==> src/rtl/instruction_fetch_unit.sv <==
// PC + IF/ID register feeding Memory_System; one-edge fetch latency, stall_i holds PC and IF/ID.
// Optional saturating perf counters are built when FETCH_PERF_CNT_EN is defined.
module instruction_fetch_unit #(
  parameter int                    DATA_WIDTH   = 32,
  parameter int                    MEMORY_DEPTH = 64,
  parameter logic [DATA_WIDTH-1:0] RESET_PC     = 32'h00400000
) (
  input  logic                  clk_i,
  input  logic                  reset_i,
  input  logic                  stall_i,
  input  logic                  redirect_i,
  input  logic [DATA_WIDTH-1:0] target_i,
  input  logic [DATA_WIDTH-1:0] instr_i,
  output logic [DATA_WIDTH-1:0] pc_o,
  output logic [DATA_WIDTH-1:0] instr_o,
  output logic [DATA_WIDTH-1:0] pc_plus4_o,
  output logic                  valid_o,
  output logic                  fault_o
`ifdef FETCH_PERF_CNT_EN
  ,
  output logic [DATA_WIDTH-1:0] fetch_count_o,
  output logic [DATA_WIDTH-1:0] stall_count_o
`endif
);

  typedef enum logic [0:0] {FETCH = 1'b0, FAULT = 1'b1} state_t;

  // One extra bit so the window end and pc+4 are compared without wrapping.
  localparam int             AW       = DATA_WIDTH + 1;
  localparam logic [AW-1:0]  ROM_BASE = AW'(RESET_PC);
  localparam logic [AW-1:0]  ROM_END  = ROM_BASE + AW'(4 * MEMORY_DEPTH);

  function automatic logic in_window(input logic [AW-1:0] a);
    return (a >= ROM_BASE) && (a < ROM_END) && (a[1:0] == 2'b00);
  endfunction

  state_t                state_q, state_d;
  logic [DATA_WIDTH-1:0] pc_q, pc_d;
  logic [DATA_WIDTH-1:0] instr_q, instr_d;
  logic [DATA_WIDTH-1:0] pc4_q, pc4_d;
  logic                  valid_q, valid_d;
  logic                  adv;
  logic                  stall_hold;

  always_ff @(posedge clk_i) begin
    if (reset_i) state_q <= FETCH;
    else         state_q <= state_d;
  end

  always_comb begin
    state_d    = state_q;
    pc_d       = pc_q;
    instr_d    = instr_q;
    pc4_d      = pc4_q;
    valid_d    = valid_q;
    adv        = 1'b0;
    stall_hold = 1'b0;
    case (state_q)
      FETCH: begin
        if (redirect_i) begin
          // Either way the wrong-path instruction in IF/ID is squashed.
          valid_d = 1'b0;
          if (in_window({1'b0, target_i})) pc_d    = target_i;
          else                             state_d = FAULT;
        end else if (stall_i) begin
          stall_hold = 1'b1;
        end else begin
          adv     = 1'b1;
          instr_d = instr_i;
          pc4_d   = pc_q + DATA_WIDTH'(4);
          valid_d = 1'b1;
          // Running off the ROM end still delivers the last legal instruction.
          if (in_window({1'b0, pc_q} + AW'(4))) pc_d    = pc_q + DATA_WIDTH'(4);
          else                                  state_d = FAULT;
        end
      end
      FAULT:   valid_d = 1'b0;
      default: state_d = FETCH;
    endcase
  end

  always_ff @(posedge clk_i) begin
    if (reset_i) begin
      pc_q    <= RESET_PC;
      instr_q <= '0;
      pc4_q   <= '0;
      valid_q <= 1'b0;
    end else begin
      pc_q    <= pc_d;
      instr_q <= instr_d;
      pc4_q   <= pc4_d;
      valid_q <= valid_d;
    end
  end

  assign pc_o       = pc_q;
  assign instr_o    = instr_q;
  assign pc_plus4_o = pc4_q;
  assign valid_o    = valid_q;
  assign fault_o    = (state_q == FAULT);

`ifdef FETCH_PERF_CNT_EN
  logic [DATA_WIDTH-1:0] fetch_cnt_q;
  logic [DATA_WIDTH-1:0] stall_cnt_q;

  always_ff @(posedge clk_i) begin
    if (reset_i) begin
      fetch_cnt_q <= '0;
      stall_cnt_q <= '0;
    end else if (state_q == FETCH) begin
      if (adv && (fetch_cnt_q != '1))
        fetch_cnt_q <= fetch_cnt_q + 1'b1;
      if (stall_hold && valid_q && (stall_cnt_q != '1))
        stall_cnt_q <= stall_cnt_q + 1'b1;
    end
  end

  assign fetch_count_o = fetch_cnt_q;
  assign stall_count_o = stall_cnt_q;
`else
  logic unused_perf;
  assign unused_perf = adv ^ stall_hold;
`endif

endmodule

==> config.mk <==
export PLATFORM = asap7
export DESIGN_NAME = instruction_fetch_unit
export DESIGN_NICKNAME = d
export VERILOG_FILES = /design/src/rtl/instruction_fetch_unit.sv
export SDC_FILE = /design/constraint.sdc
export NUM_CORES = 1
export LEC_CHECK = 0
export BUFFER_PORTS_ARGS = -buffer_cell BUFx2_ASAP7_75t_R
export CAP_MARGIN = 20
export CORE_ASPECT_RATIO = 1.5
export CORE_MARGIN = 1
export CORE_UTILIZATION = 47
export CORNER = WC
export CTS_BUF_LIST = BUFx4_ASAP7_75t_R BUFx8_ASAP7_75t_R BUFx16f_ASAP7_75t_R
export DETAILED_ROUTE_END_ITERATION = 16
export PLACE_DENSITY_LB_ADDON = 0.05
export SYNTH_ARGS = -nofsm -noshare
export SYNTH_HDL_FRONTEND = slang
export SYNTH_SLANG_ARGS = --single-unit
==> constraint.sdc <==
# times in ps, capacitances in fF
create_clock -name clk_i -period 830 [get_ports clk_i]
set_input_delay 83 -clock clk_i [delete_from_list [all_inputs] [get_ports clk_i]]
set_output_delay 83 -clock clk_i [all_outputs]
set_load 10 [all_outputs]
Word-level counts from Yosys, hierarchy flattened
Cells that the tools add are included.

Register bits: 98. Bits of input ports: 68. Output and inout bits: 98. Word-level logic and storage cells: 38.

Add/subtract/negate cells: 2. Order comparisons: 4. Eq/ne operators: 3. Muxes and demuxes: 12. Bitwise operators: 3. Reductions and logical operators: 9.

Operators with widths (count): two-way mux 32 bit (4); adder 32 x 3 -> 33 bit (second input constant) (1); greater-or-equal comparator 33 x 23 -> 1 bit (second input constant) (1); less-than comparator 33 x 23 -> 1 bit (second input constant) (1); adder 32 x 3 -> 32 bit (second input constant) (1); greater-or-equal comparator 32 x 23 -> 1 bit (second input constant) (1); less-than comparator 32 x 23 -> 1 bit (second input constant) (1); two-way mux 1 bit (7); logical AND 1 bit (4); zero test 2 bit (2); != test 2 x 1 -> 1 bit (second input constant) (2); AND reduction 4 bit (1); != test 3 bit (second input constant) (1); inverter 1 bit (3); AND reduction 3 bit (1); one-hot mux 1 bit (2 select lines) (1); nonzero test 2 bit (1).

Longest topological paths before layout
Gate-level depths: netlist (run 1).

Depth after elaboration: 8. Mapped depth: 12.

Worst setup path before layout (run 1)
OpenSTA, ideal clock, no wires.

Kind: flip-flop to flip-flop. Start: register pc_q[4] (netlist: pc_o[4]). End: register pc_q[27] (netlist: pc_o[27]). Setup time: 10.9 ps. Data arrival time: 630.8 ps. Path slack: 188.4 ps. Stages on the path, launching flop included: 13. Buffers on the path: 4. Cell sequence: DFFHQNx1 -> OR5x1 -> BUFx6f -> OR3x1 -> BUFx6f -> OR4x1 -> XNOR2x1 -> AND5x1 -> AND3x2 -> OR2x2 -> BUFx6f -> BUFx12f -> NOR2x2.

Cells in the longest elaborated chain, start to end: 6. Elaborated cells on any way between the ends: 11. Those cells by class: add/sub (2); order compare (2); mux (3); reduce/logical (4).

RTL lines: start: declaration (line 38) `logic [DATA_WIDTH-1:0] pc_q, pc_d;`; start signal: assignment (line 89) `pc_q <= pc_d;`; adder 32 x 3 -> 33 bit (line 73) `if (in_window({1'b0, pc_q} + AW'(4))) pc_d = pc_q + DATA_WIDTH'(4);`; greater-or-equal comparator 33 x 23 -> 1 bit or less-than comparator 33 x 23 -> 1 bit (tied branches) (line 34) `return (a >= ROM_BASE) && (a < ROM_END) && (a[1:0] == 2'b00);`; logical AND 1 bit (2 in series) (line 34); nonzero test 2 bit (no source line); AND reduction 4 bit (no source line).

Parallel ways exist; a longest one is shown, timed or not. The select of a mux whose other input is x is not followed. A chain may end at the register's enable or synchronous reset.

Worst setup path after layout (run 1)
Start: register pc_q[2] (netlist: pc_o[2]). End: register pc_q[31] (netlist: pc_o[31]).

Same word-level chain as after synthesis.

==> out/qor.txt, run 1 <==
total power -> 0.241 mW
number of diodes -> 0
Synth Area per Inst -> 0.125 µm²
Initial Util -> 0.480
die area -> 213 µm²
crit-path max cell delay -> 132 ps
Distinct cells, synth -> 36
Arr. time, crit path -> 846 ps
Slowest-stage cell, CP -> OR5x1
Worst-Skew Late Latency -> 97 ps
DRT Pass-1 Iters -> 2
R2R Setup Slk -> 76 ps
max_cap viols -> 0
Yosys warning count -> 1
period utilization -> 0.909
cell family with most CP delay -> simple AND/OR/NAND/NOR gates
clock sink count -> 98
Wirelength per Cell -> 1.95 µm
unrepaired setup endpoints after global routing -> false
post-CTS setup buffers -> 0
largest net degree at the start of global routing -> 62
Top FF cell, synth -> DFFHQNx1
global-route wire length before repair -> 2440 µm
nets -> 755
net count after synthesis -> 661
vias in the first global route -> 5087
Pwr per Cell Area -> 2830 nW/µm²
ratio of cells with drive above 1 in the final layout -> 0.513
Die H -> 17.4 µm
cell count of the worst reg-to-reg path -> 9
Slew Limit Headroom -> 0.138
Port-buffer cells -> 165
WP buf/inv -> 1
setup TNS -> 0 ps
cell taking the most area after synthesis -> DFFHQNx1
# hold bufs at CTS -> 0
CP required -> 922 ps
fillers -> 873
crit-path cells -> OR5x1 > OR3x1 > OR4x1 > XNOR2x1 > AND5x1 > AND3x2 > OR2x2 > BUFx6f > NOR2x2
Pleak -> 1110 nW
largest cells by area after synthesis -> DFFHQNx1 (39%), OA211x2 (9.8%), BUFx2 (7.8%)
H-tree depth -> 3
count leader, synth -> INVx1
Seq/Total Area, Yosys -> 0.385
Worst setup EP type -> flip-flop
total CTS buffers -> 9
Max Fclk -> 1330 MHz
Die Wd -> 12.3 µm
Total Routed Length -> 1570 µm
number of gates resized after cts -> 0
type of the tightest min-delay check -> in2reg
Final Hold Viols -> 0
Max Slew Vio Count -> 0
core area -> 154 µm²
TritonCTS clock tree -> done
gr ovfl total -> 0
vias per cell -> 6.41
final setup vio count -> 0
fin crit period -> 754 ps
CTS max path bufs -> 2
Worst-Margin Slew -> 276 ps
Async S/R FF share, synth -> 0
clock-pin slew on the worst setup and hold paths -> 43 ps
num rows -> 56
top-area cell type share of the netlist area -> 0.385
drt drc -> 0
dpl ws -> 87.6 ps
Final GP Congestion -> 0.560
Top Ports -> 166
detailed placement HPWL -> 1200 µm
Post-Synthesis Cells -> 593
Seq cells post-synth -> 98
startpoint types -> flip-flop
antenna-violating nets left -> 0
root buffer cell -> BUFx4
list of most frequent post-synthesis cells -> INVx1 (109), DFFHQNx1 (98), BUFx2 (79)
critical-path maximum fanout -> 23
drt initial violations -> 101
peak supply drop -> 1.41 mV
Hold Path Stages -> 2
clk_skew -> 8.14 ps
routed vias -> 5152
Area growth syn-to-layout -> 14.6%
Mapped Area -> 74.1 µm²
CP Class -> reg2reg
outcome -> finished clean
setup slack after layout -> 75.8 ps
GRT Resource Usage Total -> 0.0886
Crit path depth -> 9
[sequential cells by signal, indices dropped and copies added (netlist names)]
name / cells
valid_o: 1
pc_plus4_o: 32
fault_o: 1
instr_o: 32
pc_o: 32
[per-stage QoR]
step | hold WS [ps] | util | std cells | area [µm²]
after global routing | 6.74 | 0.551 | 804 | 85.0
after detailed placement | 85.3 | 0.537 | 788 | 82.8
final | 13.5 | 0.551 | 804 | 85.0
after floorplan | 76.8 | - | 593 | 74.1
after CTS | 12.0 | 0.551 | 804 | 85.0
after global placement | 86.1 | 0.537 | 788 | 82.8
[layer usage]
layer | wire length, µm | track usage | vias up
M7 | 0 | 0 | -
M4 | 120 | 0.0292 | 101
M1 | - | - | 2076
M6 | 0 | 0 | 0
M3 | 811 | 0.194 | 267
M2 | 555 | 0.174 | 2708
M5 | 82 | 0.0319 | 0
[layout by cell type, fill, tap and decap left out, drive strengths merged, types with 6 or more instances in the layout]
cell type and count:
AND3 9, NAND2 25, OR4 13, NOR2 34, OR3 14, BUF 184
AOI211 6, OA21 10, AND2 7, DFFHQN 98, INV 112, AO21 18
OR5 7, XNOR2 11, OR2 45, OA211 62
[power by group]
part	total, mW	switching (mW)	leakage [nW]	internal [mW]
Sequential	0.118	0.00216	259	0.116
Clock	0.0727	0.0381	38.9	0.0346
Combinational	0.0499	0.0322	815	0.0168
Total	0.241	0.0725	1110	0.167
[logic make-up after synthesis]
| group | count (synthesis) | synth area share |
|---|---|---|
| and+or+nand+nor | 163 | 0.222 |
| AOI/OAI and AO/OA | 123 | 0.206 |
| buffers and inverters | 197 | 0.160 |
| xor gates and xnor gates | 12 | 0.0262 |
| DFF | 98 | 0.385 |
[worst paths after layout]
check / startpoint / to
min: stall_i / valid_o$_SDFFE_PP0P_
max reg2reg: pc_o[2]$_SDFFE_PP0P_ / pc_o[31]$_SDFFE_PP0P_
max: pc_o[2]$_SDFFE_PP0P_ / pc_o[31]$_SDFFE_PP0P_
min reg2reg: pc_plus4_o[8]$_SDFFE_PP0P_ / pc_plus4_o[8]$_SDFFE_PP0P_
[cell type report]
type | count | area (µm²) | share of cell area
clock buffer | 13 | 1.84 | 0.0216
inverter | 109 | 4.78 | 0.0563
sequential | 98 | 28.6 | 0.336
tap | 112 | 3.27 | 0.0384
multi-input combinational | 298 | 33.7 | 0.396
clock inverter | 3 | 0.292 | 0.00343
timing repair buffer | 171 | 12.6 | 0.148
No activity file was read; power rests on OpenSTA's default activity.
==> run 2, diff against run 1 <==
Settings changed: BUFFER_PORTS_ARGS -buffer_cell BUFx2_ASAP7_75t_R to -buffer_cell BUFx4_ASAP7_75t_R, CORE_UTILIZATION 47 to 54, MAX_ROUTING_LAYER set to M5.
==> run 2 against run 1 <==
Clock skew decreased by 0.81 ps; first-iteration DRC count is 11% lower; sequential power barely moved; critical path type unchanged; highest routed layer unchanged.
==> out/qor.txt, run 2 (synthesis results as in run 1) <==
outcome -> finished clean
Arr. time, crit path -> 834 ps (-12 ps)
placed insts -> 781 (-0.89%)
Worst setup EP type -> flip-flop
setup TNS -> 0 ps (unchanged)
Worst Setup SP -> pc_o[2]$_SDFFE_PP0P_
Slew Limit Headroom -> 0.137 (-0.00194)
drt initial violations -> 90 (-11%)
Max Fclk -> 1340 MHz (+1.4%)
most frequent cells in the layout -> BUFx4 (175), INVx1 (108), DFFHQNx1 (98)
TritonCTS clock tree -> done
total power -> 0.238 mW (-1.1%)
startpoint types -> flip-flop
Worst-Margin Slew -> 276 ps (+0.620 ps)
reg2reg end -> pc_o[30]$_SDFFE_PP0P_
CP Class -> reg2reg
type of the tightest min-delay check -> in2reg
Top Ports -> 166 (unchanged)
die area -> 189 µm² (-11%)
num rows -> 52 (-7.1%)
ratio of cells with drive above 1 in the final layout -> 0.513 (unchanged)
fin crit period -> 744 ps (-10.2 ps)
nets -> 756 (+0.13%)
Routed M2 length -> 562 µm (+1.3%)
CP required -> 920 ps (-2 ps)
largest net degree at the start of global routing -> 62 (unchanged)
number of gates resized after cts -> 0 (unchanged)
Die Wd -> 11.6 µm (-5.6%)
H-tree depth -> 3 (unchanged)
peak supply drop -> 0.926 mV (-35%)
Wirelength per Cell -> 1.95 µm (+0.10%)
Pleak -> 1310 nW (+18%)
period utilization -> 0.896 (-0.0123)
DRT Pass-1 Iters -> 2 (unchanged)
vias in the first global route -> 5053 (-0.67%)
core area -> 133 µm² (-14%)
Final GP Congestion -> 0.618 (+10%)
Cell Count, Final, Fillers Out -> 796 (-1.0%)
R2R Setup Slk -> 86 ps (+10 ps)
Port-buffer cells -> 165 (unchanged)
critical path endpoint -> pc_o[30]$_SDFFE_PP0P_
routed wl M3 -> 771 µm (-4.9%)
detailed placement HPWL -> 1190 µm (-1.0%)
# hold bufs at CTS -> 0 (unchanged)
worst r2r src -> pc_o[2]$_SDFFE_PP0P_
post-CTS setup buffers -> 0 (unchanged)
clock sink count -> 98 (unchanged)
Total Routed Length -> 1560 µm (-0.89%)
number of diodes -> 0 (unchanged)
cell count of the worst reg-to-reg path -> 9 (unchanged)
Worst-Skew Late Latency -> 97 ps (about the same)
unrepaired setup endpoints after global routing -> false
GRT Resource Usage Total -> 0.129 (+0.0403)
commonest non-fill, non-tap cell in the layout -> BUFx4
global-route wire length before repair -> 2420 µm (-0.74%)
gr ovfl total -> 0 (unchanged)
Pwr per Cell Area -> 2670 nW/µm² (-5.9%)
Area growth syn-to-layout -> 20.4%
clk_skew -> 7.32 ps (-0.814 ps)
routed vias -> 5208 (+1.1%)
vias per cell -> 6.54 (+2.1%)
M4 wire len -> 99 µm (-18%)
drt drc -> 0 (unchanged)
Initial Util -> 0.556 (+0.0752)
final setup vio count -> 0 (unchanged)
max_cap viols -> 0 (unchanged)
total CTS buffers -> 9 (unchanged)
Max Slew Vio Count -> 0 (unchanged)
Final Hold Viols -> 0 (unchanged)
clock-pin slew on the worst setup and hold paths -> 42 ps (-2 ps)
critical-path maximum fanout -> 23 (unchanged)
antenna-violating nets left -> 0 (unchanged)
CTS max path bufs -> 2 (unchanged)
root buffer cell -> BUFx4
hold_ws -> 18.8 ps (+5.24 ps)
Die H -> 16.4 µm (-5.9%)
[run 2: per-layer routing]
metal | track usage | part of all wire | up-vias
M6 | - | 0 | 0
M5 | 0.0515 | 0.079 | 0
M2 | 0.205 | 0.36 | 2731
M1 | - | - | 2077
M7 | - | 0 | -
M3 | 0.206 | 0.50 | 284
M4 | 0.0212 | 0.064 | 116
[run 2: area by class of cell]
cell class / count / area, µm²
timing repair buffer: 172 / 17.4
tap: 104 / 3.03
clock buffer: 12 / 1.52
sequential: 98 / 28.6
fill: 731 / 44.2
multi-input combinational: 298 / 33.7
inverter: 109 / 4.78
clock inverter: 3 / 0.248
[run 2: critical path, stage by stage (launching register included)]
cell and delay (ps):
DFFHQNx1 116, OR5x1 113, OR3x1 92, OR4x1 86, XNOR2x1 30, AND5x1 74, AND3x2 60, OR2x2 35
BUFx5 80, NOR2x2 32
[run 2: worst min path at each step]
stage	slack, ps	depth (start not counted)	startpoint	to
floorplan	77	1	reset_i	valid_o$_SDFFE_PP0P_
global placement	87	1	pc_plus4_o[9]$_SDFFE_PP0P_	pc_plus4_o[9]$_SDFFE_PP0P_
detailed placement	86	1	pc_plus4_o[9]$_SDFFE_PP0P_	pc_plus4_o[9]$_SDFFE_PP0P_
CTS	17	2	stall_i	valid_o$_SDFFE_PP0P_
global route	16	2	stall_i	valid_o$_SDFFE_PP0P_
finish	19	2	stall_i	valid_o$_SDFFE_PP0P_
[run 2: per-stage QoR]
step	util	worst slack (ps)	area [µm²]
after detailed placement	0.656	98.5	87.5
after floorplan	-	188	74.1
final	0.669	86.0	89.2
after global placement	0.656	109	87.5
after CTS	0.669	89.1	89.2
after global routing	0.669	64.0	89.2
[run 2: power by group]
part / internal (mW) / switching [mW] / total (mW)
logic: 0.0222 / 0.0322 / 0.0555
registers: 0.116 / 0.00216 / 0.118
clock network: 0.0279 / 0.0364 / 0.0644
total: 0.166 / 0.0708 / 0.238
==> run 3, diff against run 2 <==
Settings changed: ABC_AREA set to 1, CORE_UTILIZATION 54 to 55.
==> run 3 against run 2 <==
Flip-flop and latch count unchanged; setup slack improved by 60 ps; maximum frequency increased by 8.8%; combinational power increased by 8.6%; highest routed layer unchanged.
==> out/qor.txt, run 3 <==
H-tree depth -> 3 (unchanged)
largest cells by area after synthesis -> DFFHQNx1 (35%), OA21x2 (12%), NOR3x2 (7.1%)
Mapped Area -> 81.9 µm² (+11%)
Cell Count, Final, Fillers Out -> 906 (+14%)
ratio of cells with drive above 1 in the final layout -> 0.450 (-0.0633)
nets -> 859 (+14%)
num rows -> 55 (+5.8%)
setup TNS -> 0 ps (unchanged)
vias in the first global route -> 5626 (+11%)
post-synthesis xor/xnor area fraction -> 0.0333 (+0.00712)
Area growth syn-to-layout -> 24.7%
hold_ws -> 23.4 ps (+4.66 ps)
max_cap viols -> 0 (unchanged)
gr ovfl total -> 0 (unchanged)
Seq/Total Area, Yosys -> 0.349 (-0.0367)
GRT Resource Usage Total -> 0.136 (+0.00691)
Top Ports -> 166 (unchanged)
Total Routed Length -> 1690 µm (+8.9%)
Seq cells post-synth -> 98 (unchanged)
drt drc -> 0 (unchanged)
Max Fclk -> 1460 MHz (+8.8%)
top-area cell type share of the netlist area -> 0.349 (-0.0367)
Final GP Congestion -> 0.572 (-7.4%)
Yosys warning count -> 1 (unchanged)
critical-path maximum fanout -> 23 (unchanged)
commonest non-fill, non-tap cell in the layout -> BUFx4
CP required -> 903 ps (-16 ps)
final setup vio count -> 0 (unchanged)
Pleak -> 1460 nW (+11%)
Pwr per Cell Area -> 2380 nW/µm² (-11%)
startpoint types -> flip-flop
placed insts -> 890 (+14%)
Top FF cell, synth -> DFFHQNx1
list of most frequent post-synthesis cells -> INVx1 (128), DFFHQNx1 (98), OA21x2 (96)
CTS max path bufs -> 2 (unchanged)
drt initial violations -> 58 (-36%)
net count after synthesis -> 709 (+7.3%)
largest net degree at the start of global routing -> 65 (+4.8%)
adder-cell area share of the yosys netlist -> 0 (unchanged)
Distinct cells, synth -> 27 (-25%)
TritonCTS clock tree -> done
Wirelength per Cell -> 1.87 µm (-4.3%)
simple-gate share of the synthesized area -> 0.294 (+0.0717)
Arr. time, crit path -> 757 ps (-77 ps)
clock sink count -> 98 (unchanged)
die area -> 203 µm² (+7.2%)
Max Slew Vio Count -> 0 (unchanged)
outcome -> finished clean
Worst-Margin Slew -> 290 ps (+14.0 ps)
fin crit period -> 684 ps (-60.2 ps)
largest family of logic cells by synthesized area -> simple AND/OR/NAND/NOR gates
Synth Area per Inst -> 0.128 µm² (+2.2%)
setup slack after layout -> 146 ps (+60.2 ps)
cell taking the most area after synthesis -> DFFHQNx1
clk_skew -> 8.89 ps (+1.56 ps)
Die H -> 16.9 µm (+3.7%)
type of the tightest min-delay check -> in2reg
Die Wd -> 12.0 µm (+3.4%)
Final Hold Viols -> 0 (unchanged)
dpl ws -> 156 ps (+57.1 ps)
DP Area -> 99.8 µm² (+14%)
Worst setup EP type -> flip-flop
Slew Limit Headroom -> 0.0929 (-0.0436)
Port-buffer cells -> 165 (unchanged)
core area -> 148 µm² (+11%)
vias per cell -> 6.13 (-6.2%)
Initial Util -> 0.555 (about the same)
unrepaired setup endpoints after global routing -> false
routed vias -> 5558 (+6.7%)
antenna-violating nets left -> 0 (unchanged)
Worst-Skew Late Latency -> 100 ps (+3 ps)
Layout Utilization -> 0.692 (+0.0236)
root buffer cell -> BUFx4
peak supply drop -> 0.985 mV (+6.4%)
Compound-Gate Fraction of Synth Area -> 0.220 (+0.0140)
clock-pin slew on the worst setup and hold paths -> 51 ps (+9 ps)
detailed placement HPWL -> 1360 µm (+15%)
period utilization -> 0.824 (-0.0726)
number of diodes -> 0 (unchanged)
number of gates resized after cts -> 0 (unchanged)
# hold bufs at CTS -> 0 (unchanged)
DRT Pass-1 Iters -> 3 (+1)
design area -> 102 µm² (+14%)
global-route wire length before repair -> 2690 µm (+11%)
total CTS buffers -> 9 (unchanged)
Post-Synthesis Cells -> 641 (+8.1%)
Async S/R FF share, synth -> 0 (unchanged)
CP Class -> reg2reg
post-CTS setup buffers -> 0 (unchanged)
total power -> 0.243 mW (+2.0%)
count leader, synth -> INVx1
most frequent cells in the layout -> BUFx4 (174), INVx1 (126), DFFHQNx1 (98)
-- run 3: cell count changes after synthesis, sizes merged, moves of 10 or more --
cell and change:
OA21 +86, OA211 -61, NAND3 +20, BUF -57, OR3 -13, NOR3 +23, NOR2 +25, NAND2 +27
INV +24, XNOR2 -10, OAI21 +14, XOR2 +15, OR2 -42, AOI21 +29
-- run 3: report_power, final --
| part | switching, mW | total [mW] | internal (mW) |
|---|---|---|---|
| Combinational | 0.0357 | 0.0603 | 0.0234 |
| Sequential | 0.00201 | 0.118 | 0.116 |
| Clock | 0.0431 | 0.0643 | 0.0211 |
| Total | 0.0808 | 0.243 | 0.160 |
-- run 3: final cells by class --
cell class,instances,area (µm²)
clock buffer,9,0.919
clock inverter,7,1.44
fill,844,45.4
inverter,133,5.93
multi-input combinational,379,44.8
sequential,98,28.6
tap,110,3.21
timing repair buffer,170,17.3
-- run 3: cell families after synthesis --
kind of cell	after synthesis
buf+inv	164
xor+xnor	17
simple gates	190
compound gates	172
flops	98
-- run 3: worst paths after layout --
path | slack, ps | end | cells past startpoint | start
worst max-delay path | 146 | pc_o[10]$_SDFFE_PP0P_ | 15 | pc_o[2]$_SDFFE_PP0P_
worst min-delay path | 23 | instr_o[29]$_SDFFE_PP0P_ | 2 | instr_i[29]
worst max register to register | 146 | pc_o[10]$_SDFFE_PP0P_ | 15 | pc_o[2]$_SDFFE_PP0P_
worst min register to register | 79 | pc_plus4_o[3]$_SDFFE_PP0P_ | 1 | pc_plus4_o[3]$_SDFFE_PP0P_
-- run 3: worst max-delay path: stages, from the launching register on --
cell and delay, ps:
DFFHQNx1 117, NOR2x2 43, NAND2x2 45, NOR2x2 55, NAND3x2 58, INVx2 27, NAND2x2 22, NAND2x2 21
NAND2x2 22, NOR2x1 17, NAND2x1 23, NOR2x1 20, AOI21x1 32, NOR2x2 20, BUFx5 99, NOR3x1 26
-- run 3: metal layers --
layer  routed length, µm  GRT usage
M2                   587      0.219
M7                     0          -
M5                   105     0.0445
M4                   133     0.0254
M3                   867      0.219
M6                     0          -
